$ cat src/rtl/bram_pkg.sv
// rtl/bram_pkg.sv - shared state encoding and default sizes for the BRAM arbiter
package bram_pkg;

  // CLEAR sweeps zeros through the whole BRAM; RUN serves the two requesters
  typedef enum logic {
    CLEAR = 1'b0,
    RUN   = 1'b1
  } arb_state_t;

  localparam int DEF_DATA_WIDTH = 16;
  localparam int DEF_MEM_SIZE   = 4095;

endpackage

$ cat src/rtl/rr_arb2.sv
// rtl/rr_arb2.sv - two-way round-robin arbiter with combinational grant
module rr_arb2 (
  input  logic       clk,
  input  logic       rst_n,
  input  logic [1:0] req,
  output logic [1:0] gnt
);

  // 0 favours req[0] on contention, 1 favours req[1]
  logic ptr;

  // Grant a lone requester outright; on contention follow the pointer
  always_comb begin
    gnt = 2'b00;
    unique case (req)
      2'b01:   gnt = 2'b01;
      2'b10:   gnt = 2'b10;
      2'b11:   gnt = ptr ? 2'b10 : 2'b01;
      default: gnt = 2'b00;
    endcase
  end

  // After any grant, point at the requester that did not win
  always_ff @(posedge clk or negedge rst_n) begin
    if (!rst_n) begin
      ptr <= 1'b0;
    end else if (gnt[0]) begin
      ptr <= 1'b1;
    end else if (gnt[1]) begin
      ptr <= 1'b0;
    end
  end

endmodule

$ cat src/rtl/bram_arbiter.sv
// rtl/bram_arbiter.sv - shares one BRAM port between two requesters, with a zero-fill sweep
module bram_arbiter
  import bram_pkg::*;
#(
  parameter int DATA_WIDTH     = DEF_DATA_WIDTH,
  parameter int MEM_SIZE       = DEF_MEM_SIZE,
  parameter int ADDR_WIDTH     = $clog2(MEM_SIZE),
  parameter bit CLEAR_ON_RESET = 1'b1
) (
  input  logic                  clk,
  input  logic                  rst_n,
  input  logic                  m0_req,
  input  logic                  m0_we,
  input  logic [ADDR_WIDTH-1:0] m0_addr,
  input  logic [DATA_WIDTH-1:0] m0_wdata,
  output logic                  m0_gnt,
  output logic                  m0_rvalid,
  output logic [DATA_WIDTH-1:0] m0_rdata,
  input  logic                  m1_req,
  input  logic                  m1_we,
  input  logic [ADDR_WIDTH-1:0] m1_addr,
  input  logic [DATA_WIDTH-1:0] m1_wdata,
  output logic                  m1_gnt,
  output logic                  m1_rvalid,
  output logic [DATA_WIDTH-1:0] m1_rdata,
  input  logic                  clear_start,
  output logic                  init_done,
  output logic                  ram_en,
  output logic                  ram_we,
  output logic [ADDR_WIDTH-1:0] ram_addr,
  output logic [DATA_WIDTH-1:0] ram_d,
  input  logic [DATA_WIDTH-1:0] ram_q
);

  localparam logic [ADDR_WIDTH-1:0] LAST_ADDR = ADDR_WIDTH'(MEM_SIZE - 1);

  arb_state_t            state, state_nxt;
  logic [ADDR_WIDTH-1:0] clr_cnt, clr_cnt_nxt;
  logic [1:0]            req_vec;
  logic [1:0]            gnt_vec;
  logic                  run_live;

  // Requests only reach the arbiter in RUN and outside reset, so they are held off, never lost
  assign run_live = rst_n && (state == RUN);
  assign req_vec  = run_live ? {m1_req, m0_req} : 2'b00;

  rr_arb2 u_rr_arb2 (
    .clk   (clk),
    .rst_n (rst_n),
    .req   (req_vec),
    .gnt   (gnt_vec)
  );

  assign m0_gnt    = gnt_vec[0];
  assign m1_gnt    = gnt_vec[1];
  assign init_done = (state == RUN);

  // The BRAM has a single read-data bus; rvalid tells each requester whose word it is
  assign m0_rdata = ram_q;
  assign m1_rdata = ram_q;

  // State and sweep counter register; reset always restarts the sweep from address 0
  always_ff @(posedge clk or negedge rst_n) begin
    if (!rst_n) begin
      if (CLEAR_ON_RESET) begin
        state <= CLEAR;
      end else begin
        state <= RUN;
      end
      clr_cnt <= '0;
    end else begin
      state   <= state_nxt;
      clr_cnt <= clr_cnt_nxt;
    end
  end

  // Next state and BRAM port drive: sweep zeros in CLEAR, forward the winner in RUN
  always_comb begin
    state_nxt   = state;
    clr_cnt_nxt = clr_cnt;
    ram_en      = 1'b0;
    ram_we      = 1'b0;
    ram_addr    = '0;
    ram_d       = '0;
    case (state)
      CLEAR: begin
        ram_en   = rst_n;
        ram_we   = rst_n;
        ram_addr = clr_cnt;
        if (clr_cnt == LAST_ADDR) begin
          state_nxt   = RUN;
          clr_cnt_nxt = '0;
        end else begin
          clr_cnt_nxt = clr_cnt + 1'b1;
        end
      end
      RUN: begin
        if (gnt_vec[0]) begin
          ram_en   = 1'b1;
          ram_we   = m0_we;
          ram_addr = m0_addr;
          ram_d    = m0_wdata;
        end else if (gnt_vec[1]) begin
          ram_en   = 1'b1;
          ram_we   = m1_we;
          ram_addr = m1_addr;
          ram_d    = m1_wdata;
        end
        if (clear_start) begin
          state_nxt = CLEAR;
        end
      end
      default: begin
        state_nxt = CLEAR;
      end
    endcase
  end

  // Tag the read data returned next cycle with the requester granted a read this cycle
  always_ff @(posedge clk or negedge rst_n) begin
    if (!rst_n) begin
      m0_rvalid <= 1'b0;
      m1_rvalid <= 1'b0;
    end else begin
      m0_rvalid <= gnt_vec[0] & ~m0_we;
      m1_rvalid <= gnt_vec[1] & ~m1_we;
    end
  end

endmodule

$ cat config.mk
export PLATFORM = asap7
export DESIGN_NAME = bram_arbiter
export DESIGN_NICKNAME = d
export VERILOG_FILES = /design/src/rtl/bram_pkg.sv /design/src/rtl/rr_arb2.sv /design/src/rtl/bram_arbiter.sv
export SDC_FILE = /design/constraint.sdc
export NUM_CORES = 1
export LEC_CHECK = 0
export BUFFER_PORTS_ARGS = -buffer_cell BUFx2_ASAP7_75t_R
export CAP_MARGIN = 15
export CORE_ASPECT_RATIO = 0.7
export CORE_UTILIZATION = 40
export CORNER = TC
export CTS_BUF_LIST = BUFx16f_ASAP7_75t_R
export CTS_CLUSTER_SIZE = 10
export DETAILED_ROUTE_END_ITERATION = 8
export PLACE_DENSITY = 0.87
export RECOVER_POWER = 100
export SYNTH_ARGS = -nofsm -noshare
export SYNTH_HDL_FRONTEND = slang
export SYNTH_HIERARCHICAL = 1
export SYNTH_MINIMUM_KEEP_SIZE = 0
export SYNTH_SLANG_ARGS = --single-unit
$ cat constraint.sdc
# times in ps, capacitances in fF
create_clock -name clk -period 430 [get_ports clk]
set_input_delay 0 -clock clk [delete_from_list [all_inputs] [get_ports clk]]
set_output_delay 0 -clock clk [all_outputs]
set_load 1 [all_outputs]
==> out/metrics.cfg, run 1 <==
[pwr]
vdd.ir_drop.worst_mv=3.57
p_leak_uw=0.0264
powerDensity_nw_per_um2=6930

[detailed_routing]
drt_first_pass_iters=4
finalWirelength_um=595
vias=2037
wl_per_cell_um=1.89
antenna_left=0
dr.first_iter.drc_count=32
viasPerCell=6.49
drc=0

[die]
rows=22
die_area_um2=90.2
dieHeight_um=8.25
coreArea_um2=52.6
die_x_um=10.9
initial_core_util=0.425
ios=146

[sta]
max_clock_freq_mhz=2500
rsz0062_at_grt=no
setup_viol=0
final.min_clock_period_ps=400
setup_tns_ps=0
hold_violations=0
setup_slack_ps=30.2
skew_ps=1.68
whs_ps=0.0310
tightest_slew_ps=95.9
slew_headroom=0.700
slew_violations=0
min_period_over_period=0.930

[synthesis]
synth_most_common_cell=BUFx2
synth_top_cells_by_area=DFFASRHQNx1, BUFx2, AND2x2, AO22x1, AO221x1
synth_comb_area_leader=compound AO/OA/AOI/OAI gates
synthArstFlopShare=1.00
netlist.area_leader.share=0.271
synthXorXnorAreaFrac=0.0431
synth_cell_type_count=23
synth_top_area_cell=DFFASRHQNx1
synth_fa_ha_area_frac=0
synth_compound_area_frac=0.298
netlist_instances=189
synth-simple-area-share=0.202
yosysSeqAreaShare=0.271
postSynthAreaPerCell_um2=0.118
netlist_area_um2=22.4
yosys_warnings=33
synth_common_cells=BUFx2, AND2x2, INVx1
ys_ff_latch=16
ys.flop_type=DFFASRHQNx1

[clock_network]
clock-root-buffer=BUFx16f
htree_levels=1
cts_inserted_buffers=3
cts_setup_buffers=0
clockBufferDepth=2
numClockSinks=16
clock_latency_ps=36
clkTransAtPathRegs_ps=9
cts_tree=done
cts_hold_buf=7
post_cts_resized=0

[global_routing]
first_global_vias=1982
grt_max_degree=33
grt_overflow_total=0
grt_pass1_wl_um=923
track_usage=0.0793

[placed_design]
io_buffers=97
dp_slack_ps=71.0
dpl.hpwl_um=458
post_dp_cell_area_um2=28.3
gp_congestion=0.521

[setup_path]
reg2reg_depth=4
critPathKind=reg -> out
crit_path_start=init_done
critical-path-slowest-cell=DFFASRHQNx1
crit_chain=INVx1 -> AND3x1 -> INVx1 -> OA21x2 -> INVx1 -> AND2x2 -> AO221x1 -> OA21x2 -> BUFx2
cp_max_fo=32
r2r-end=clr_cnt[10]
cp_slowest_stage_delay_ps=59
r2r_slack_ps=139
required_ps=430
critPathMostFrequentCell=INVx1
setup.worst_path.start_class=flop
worstPathArrival_ps=400
timing.rr.start=clr_cnt[4]
worstSetupEndpointType=output pin

[status]
status=complete, no violations

[worst_hold_path]
worstHoldEndpoint=m0_rdata[2]
min_path_cells=0
hp-class=in -> out
hold_start=ram_q[2]

[cells_and_area]
final_area_um2=29.8
multi_input_area_um2=12.1
drive_gt1_frac=0.607
area_growth_pct=33.1
num-nets-final=350
fill_cells=310
final-seq-area_um2=6.07
antenna_cells=0

[job]
cap_violations=0

==> layout by cell type, fill, tap and decap left out, types with 2 or more instances in the layout <==
cell	instances
AO221x1	13
OAI21x1	6
AND3x1	4
AND2x2	25
INVx1	18
AO22x1	16
BUFx16f	3
OR2x2	2
XOR2x2	6
OR3x1	9
OR4x1	4
DFFASRHQNx1	16
TIEHIx1	16
OA211x2	3
OA21x2	15
BUFx2	105
BUFx3	2
==> cell type report <==
class | count | share of cell area
Tie cell | 16 | 0.0235
Sequential cell | 16 | 0.204
Multi-Input combinational cell | 109 | 0.406
Inverter | 18 | 0.0265
Clock buffer | 3 | 0.0323
Clock inverter | 1 | 0.00196
Tap cell | 44 | 0.0431
Timing Repair Buffer | 107 | 0.263
==> power by group <==
group / total, uW / switching (uW) / internal (uW) / leakage, uW
logic: 74.0 / 25.0 / 49.0 / 0.0223
registers: 64.6 / 15.5 / 49.1 / 0.00258
clock network: 67.7 / 18.9 / 48.8 / 0.00159
total: 206 / 59.3 / 147 / 0.0264
==> registers in the layout, indices dropped and copies added, names as in the netlist <==
name           flops
m0_rvalid          1
u_rr_arb2/ptr      1
m1_rvalid          1
clr_cnt           12
init_done          1
==> worst max-delay path, delay by kind of cell, from the launching register on <==
| family | cells | cell delay [ps] |
|---|---|---|
| flops | 1 | 59 |
| buf+inv | 4 | 80 |
| simple gates | 2 | 95 |
| compound gates | 3 | 121 |
==> routing by layer <==
metal / global-route usage / routed length, um
M2: 0.171 / 208
M3: 0.140 / 250
M4: 0.0362 / 77
M5: 0.0367 / 50
M6: 0.0105 / 7
M7: 0 / 0
==> worst max path at each step <==
stage                   to  slack [ps]  cells after the start
2_1_floorplan     ram_d[5]          72                     11
3_3_place_gp   ram_addr[2]          80                      9
3_5_place_dp   ram_addr[5]          71                      9
4_1_cts        ram_addr[5]          31                      9
5_1_grt        ram_addr[5]          16                      9
6_report       ram_addr[5]          30                      9
==> metrics by stage <==
stage               instances  power, uW   util
CTS                       314        207  0.567
detailed placement        303        138  0.538
global route              314        213  0.566
floorplan                 203        117      -
global placement          303        136  0.538
finish                    314        206  0.566
==> cells by family (layout without fill, tap and decap cells) <==
logic type / count (synthesis) / count (layout)
AO/OA/AOI/OAI: 54 / 54
XOR/XNOR: 6 / 6
AND/OR/NAND/NOR: 49 / 49
other: 2 / 16
flip-flops: 16 / 16
buffers and inverters: 62 / 129
Note: power is estimated with default switching activity, not from simulation.
==> inputs of run 2 (changes only) <==
--- a/config.mk
+++ b/config.mk
@@ -8,12 +8,12 @@
 export BUFFER_PORTS_ARGS = -buffer_cell BUFx2_ASAP7_75t_R
 export CAP_MARGIN = 15
 export CORE_ASPECT_RATIO = 0.7
-export CORE_UTILIZATION = 40
+export CORE_UTILIZATION = 41
 export CORNER = TC
 export CTS_BUF_LIST = BUFx16f_ASAP7_75t_R
 export CTS_CLUSTER_SIZE = 10
 export DETAILED_ROUTE_END_ITERATION = 8
-export PLACE_DENSITY = 0.87
+export PLACE_DENSITY = 0.88
 export RECOVER_POWER = 100
 export SYNTH_ARGS = -nofsm -noshare
 export SYNTH_HDL_FRONTEND = slang
==> constraint.sdc (replaced) <==
# times in ps, capacitances in fF
create_clock -name clk -period 390 [get_ports clk]
set_input_delay 0 -clock clk [delete_from_list [all_inputs] [get_ports clk]]
set_output_delay 0 -clock clk [all_outputs]
set_load 1 [all_outputs]
==> out/metrics.cfg, run 2 (synthesized netlist as in run 1, its figures left out) <==
[setup_path]
setup.worst_path.start_class=flop
cp_slowest_stage_delay_ps=60
crit_chain=INVx1 -> AND3x1 -> INVx1 -> OA21x2 -> INVx1 -> AND2x2 -> AO221x1 -> OA21x2 -> BUFx2
worstSetupEndpointType=output pin
cp_max_fo=29
critPathKind=reg -> out
critical-path-slowest-cell=DFFASRHQNx1
worstPathArrival_ps=359
required_ps=390
critPathMostFrequentCell=INVx1

[die]
ios=146
die_area_um2=88.5
coreArea_um2=52.0
die_x_um=10.8
initial_core_util=0.430
dieHeight_um=8.18
rows=22

[detailed_routing]
finalWirelength_um=594
antenna_left=0
vias=2046
drc=0
dr.first_iter.drc_count=51
wl_m4_um=80
wl_m2_um=198
wl_m3_um=243
wl_per_cell_um=1.89
drt_first_pass_iters=3
viasPerCell=6.50

[global_routing]
track_usage=0.0816
first_global_vias=2026
grt_pass1_wl_um=919
grt_max_degree=32
grt_overflow_total=0

[pwr]
pwr-share-seq=0.313
powerDensity_nw_per_um2=7640
swShare=0.289
power.internal_uw=162
p_leak_uw=0.0266
clock_power_share=0.330
vdd.ir_drop.worst_mv=3.78
netSwitchingPower_uw=66.0
comb_power_share=0.358
power_uw=228

[clock_network]
cts_setup_buffers=0
clock_latency_ps=36
clockBufferDepth=2
clkTransAtPathRegs_ps=10
clock-root-buffer=BUFx16f
cts_tree=done
numClockSinks=16
htree_levels=1
cts_inserted_buffers=3

[cells_and_area]
largest_reg_flops=12
num-nets-final=351
final_cell_mix=BUFx2, AND2x2, INVx1
antenna_cells=0
regMostFlops=clr_cnt
area_growth_pct=33.5
drive_gt1_frac=0.609
final_common_cell=BUFx2
final_area_um2=29.8

[sta]
final.min_clock_period_ps=359
hold_violations=0
skew_ps=1.57
slew_headroom=0.718
rsz0062_at_grt=no
min_period_over_period=0.920
setup_viol=0
tightest_slew_ps=90.1
max_clock_freq_mhz=2790
slew_violations=0
setup_tns_ps=0
whs_ps=0.0268

[placed_design]
dpl.hpwl_um=457
post_dp_cell_area_um2=28.4
io_buffers=97
gp_congestion=0.536

[job]
cap_violations=0

[worst_hold_path]
hp-class=in -> out

[status]
status=complete, no violations

-- run 2: cell types whose count changed in the layout (fill, tap and decap cells not counted) --
cell	delta
BUFx2	+1
-- run 2: what timing repair did --
item                       4_1_cts  5_1_grt
resized for setup                0        0
setup endpoints to repair        0        0
hold buffers                     7        0
hold endpoints to repair        19        0
-- run 2: layer usage --
metal,vias to the layer above,GRT usage,part of all wire
M7,-,0,0
M6,0,0.0210,0.024
M5,40,0.0470,0.094
M4,69,0.0438,0.13
M3,155,0.138,0.41
M2,1008,0.166,0.33
M1,774,-,-
-- run 2: power groups by stage --
stage          combinational [uW]  sequential [uW]  clock [uW]
2_1_floorplan                59.7             69.0           0
3_3_place_gp                 79.4             71.0           0
3_5_place_dp                 80.0             71.6           0
4_1_cts                      81.8             71.2        75.2
5_1_grt                      85.5             72.3        76.7
6_report                     81.6             71.3        75.1
-- run 2: metrics by stage --
step | util | instances | setup slack (ps)
4_1_cts | 0.576 | 315 | 26.3
5_1_grt | 0.574 | 315 | 18.0
6_report | 0.574 | 315 | 31.3
3_5_place_dp | 0.546 | 304 | 66.6
3_3_place_gp | 0.546 | 304 | 75.0
2_1_floorplan | - | 203 | 32.1
-- run 2: worst paths after layout --
check | startpoint | endpoint | slack, ps | cells after the start
min in group asynchronous | rst_n | init_done | 13 | 3
max in group asynchronous | rst_n | m1_rvalid | 354 | 3
worst min register to register | u_rr_arb2/ptr | u_rr_arb2/ptr | 67 | 1
worst max register to register | clr_cnt[4] | clr_cnt[9] | 101 | 4
worst min-delay path | ram_q[15] | m0_rdata[15] | 0.03 | 0
worst max-delay path | init_done | ram_addr[5] | 31 | 9
-- run 2: area by class of cell --
type | count | area [um2]
Clock buffer | 3 | 0.962
Clock inverter | 1 | 0.0583
Multi-Input combinational cell | 109 | 12.1
Tie cell | 16 | 0.700
Fill cell | 278 | 22.1
Timing Repair Buffer | 108 | 7.90
Inverter | 18 | 0.787
Sequential cell | 16 | 6.07
Tap cell | 44 | 1.28
-- run 2: critical path, delay by kind of cell, from the launching register on --
family,cells,cell delay [ps]
compound gates,3,91
buf+inv,4,73
flops,1,60
simple gates,2,96
==> inputs of run 3 (changes only) <==
--- a/config.mk
+++ b/config.mk
@@ -14,7 +14,7 @@
 export CTS_CLUSTER_SIZE = 10
 export DETAILED_ROUTE_END_ITERATION = 8
 export PLACE_DENSITY = 0.88
-export RECOVER_POWER = 100
+export RECOVER_POWER = 25
 export SYNTH_ARGS = -nofsm -noshare
 export SYNTH_HDL_FRONTEND = slang
 export SYNTH_HIERARCHICAL = 1
==> out/metrics.cfg, run 3 (synthesized netlist as in run 1, its figures left out) <==
[status]
status=complete, no violations

[sta]
rsz0062_at_grt=no
tightest_slew_ps=90.5
setup_viol=0
slew_violations=0
hold_violations=0
slew_headroom=0.717
min_period_over_period=0.931
skew_ps=1.57
setup_tns_ps=0
final.min_clock_period_ps=363
max_clock_freq_mhz=2750

[cells_and_area]
multi_input_area_um2=12.1
fill_cells=277
final_common_cell=BUFx2
final-seq-area_um2=6.07
antenna_cells=0
area_growth_pct=33.9
drive_gt1_frac=0.609
final_util=0.576
final_cell_mix=BUFx2, AND2x2, INVx1
largest_reg_flops=12
regMostFlops=clr_cnt
num-nets-final=351

[clock_network]
clockBufferDepth=2
cts_setup_buffers=0
clkTransAtPathRegs_ps=10
cts_tree=done
clock-root-buffer=BUFx16f
clock_latency_ps=36
cts_inserted_buffers=3
numClockSinks=16
htree_levels=1

[placed_design]
io_buffers=97
dpl.hpwl_um=457
gp_congestion=0.536

[global_routing]
first_global_vias=2026
track_usage=0.0816
grt_max_degree=32
grt_overflow_total=0
grt_pass1_wl_um=919

[detailed_routing]
wl_per_cell_um=1.89
viasPerCell=6.52
dr.first_iter.drc_count=51
vias=2055
antenna_left=0
drt_first_pass_iters=3
drc=0
finalWirelength_um=595

[die]
initial_core_util=0.430
ios=146
die_area_um2=88.5
rows=22
coreArea_um2=52.0
dieHeight_um=8.18
die_x_um=10.8

[worst_hold_path]
hp-class=in -> out

[setup_path]
required_ps=390
critPathKind=reg -> out
worstSetupEndpointType=output pin
worstPathArrival_ps=363
setup.worst_path.start_class=flop
cp_max_fo=29

[pwr]
p_leak_uw=0.0268
vdd.ir_drop.worst_mv=3.78
powerDensity_nw_per_um2=7620

[job]
cap_violations=0

==> run 3: cell types whose count changed in the layout (fill, tap and decap cells not counted) <==
cell,previous run,this run
AND2x2,25,24
BUFx3,2,4
AND2x4,0,1
BUFx2,106,104
==> run 3: timing repair <==
action / CTS / global route
hold buffers: 7 / 0
resized for setup: 0 / 0
hold endpoints to repair: 19 / 0
==> run 3: through the flow <==
step	area [um2]	hold WS (ps)	setup WS, ps	cells	total power, uW
2_1_floorplan	23.0	-21.2	32.1	203	129
3_3_place_gp	28.4	0.0300	75.0	304	150
3_5_place_dp	28.4	0.0300	66.6	304	152
4_1_cts	29.9	0.0300	26.3	315	228
5_1_grt	29.9	0.0351	13.5	315	235
6_report	29.9	0.0268	26.7	315	228
==> run 3: final cells by class <==
cell class,instances,area share
Multi-Input combinational cell,109,0.405
Timing Repair Buffer,108,0.265
Sequential cell,16,0.203
Tap cell,44,0.0429
Clock buffer,3,0.0322
Inverter,18,0.0263
Tie cell,16,0.0234
Clock inverter,1,0.00195
==> run 3: path summary, 6_finish.rpt <==
check | from | endpoint | slack [ps] | cells past startpoint
worst max-delay path | init_done | ram_addr[5] | 27 | 9
worst min-delay path | ram_q[15] | m0_rdata[15] | 0.03 | 0
worst max register to register | clr_cnt[4] | clr_cnt[9] | 100 | 4
worst min register to register | u_rr_arb2/ptr | u_rr_arb2/ptr | 67 | 1
max in group asynchronous | rst_n | m1_rvalid | 353 | 3
min in group asynchronous | rst_n | init_done | 14 | 3
==> run 3: layer usage <==
| metal | global-route usage | wire length, um |
|---|---|---|
| M2 | 0.166 | 196 |
| M3 | 0.138 | 245 |
| M4 | 0.0438 | 82 |
| M5 | 0.0470 | 56 |
| M6 | 0.0210 | 14 |
| M7 | 0 | 0 |
==> run 3: critical path: stages (launching register included) <==
cell,delay [ps]
DFFASRHQNx1,60
INVx1,31
AND3x1,42
INVx1,12
OA21x2,26
INVx1,13
AND2x2,57
AO221x1,43
OA21x2,22
BUFx2,18
==> run 3: report_power, final <==
part           internal (uW)  leakage (uW)  switching (uW)
sequential              54.2       0.00258            17.1
combinational           54.0        0.0227            27.6
clock                   53.8       0.00159            21.3
total                    162        0.0268            66.0
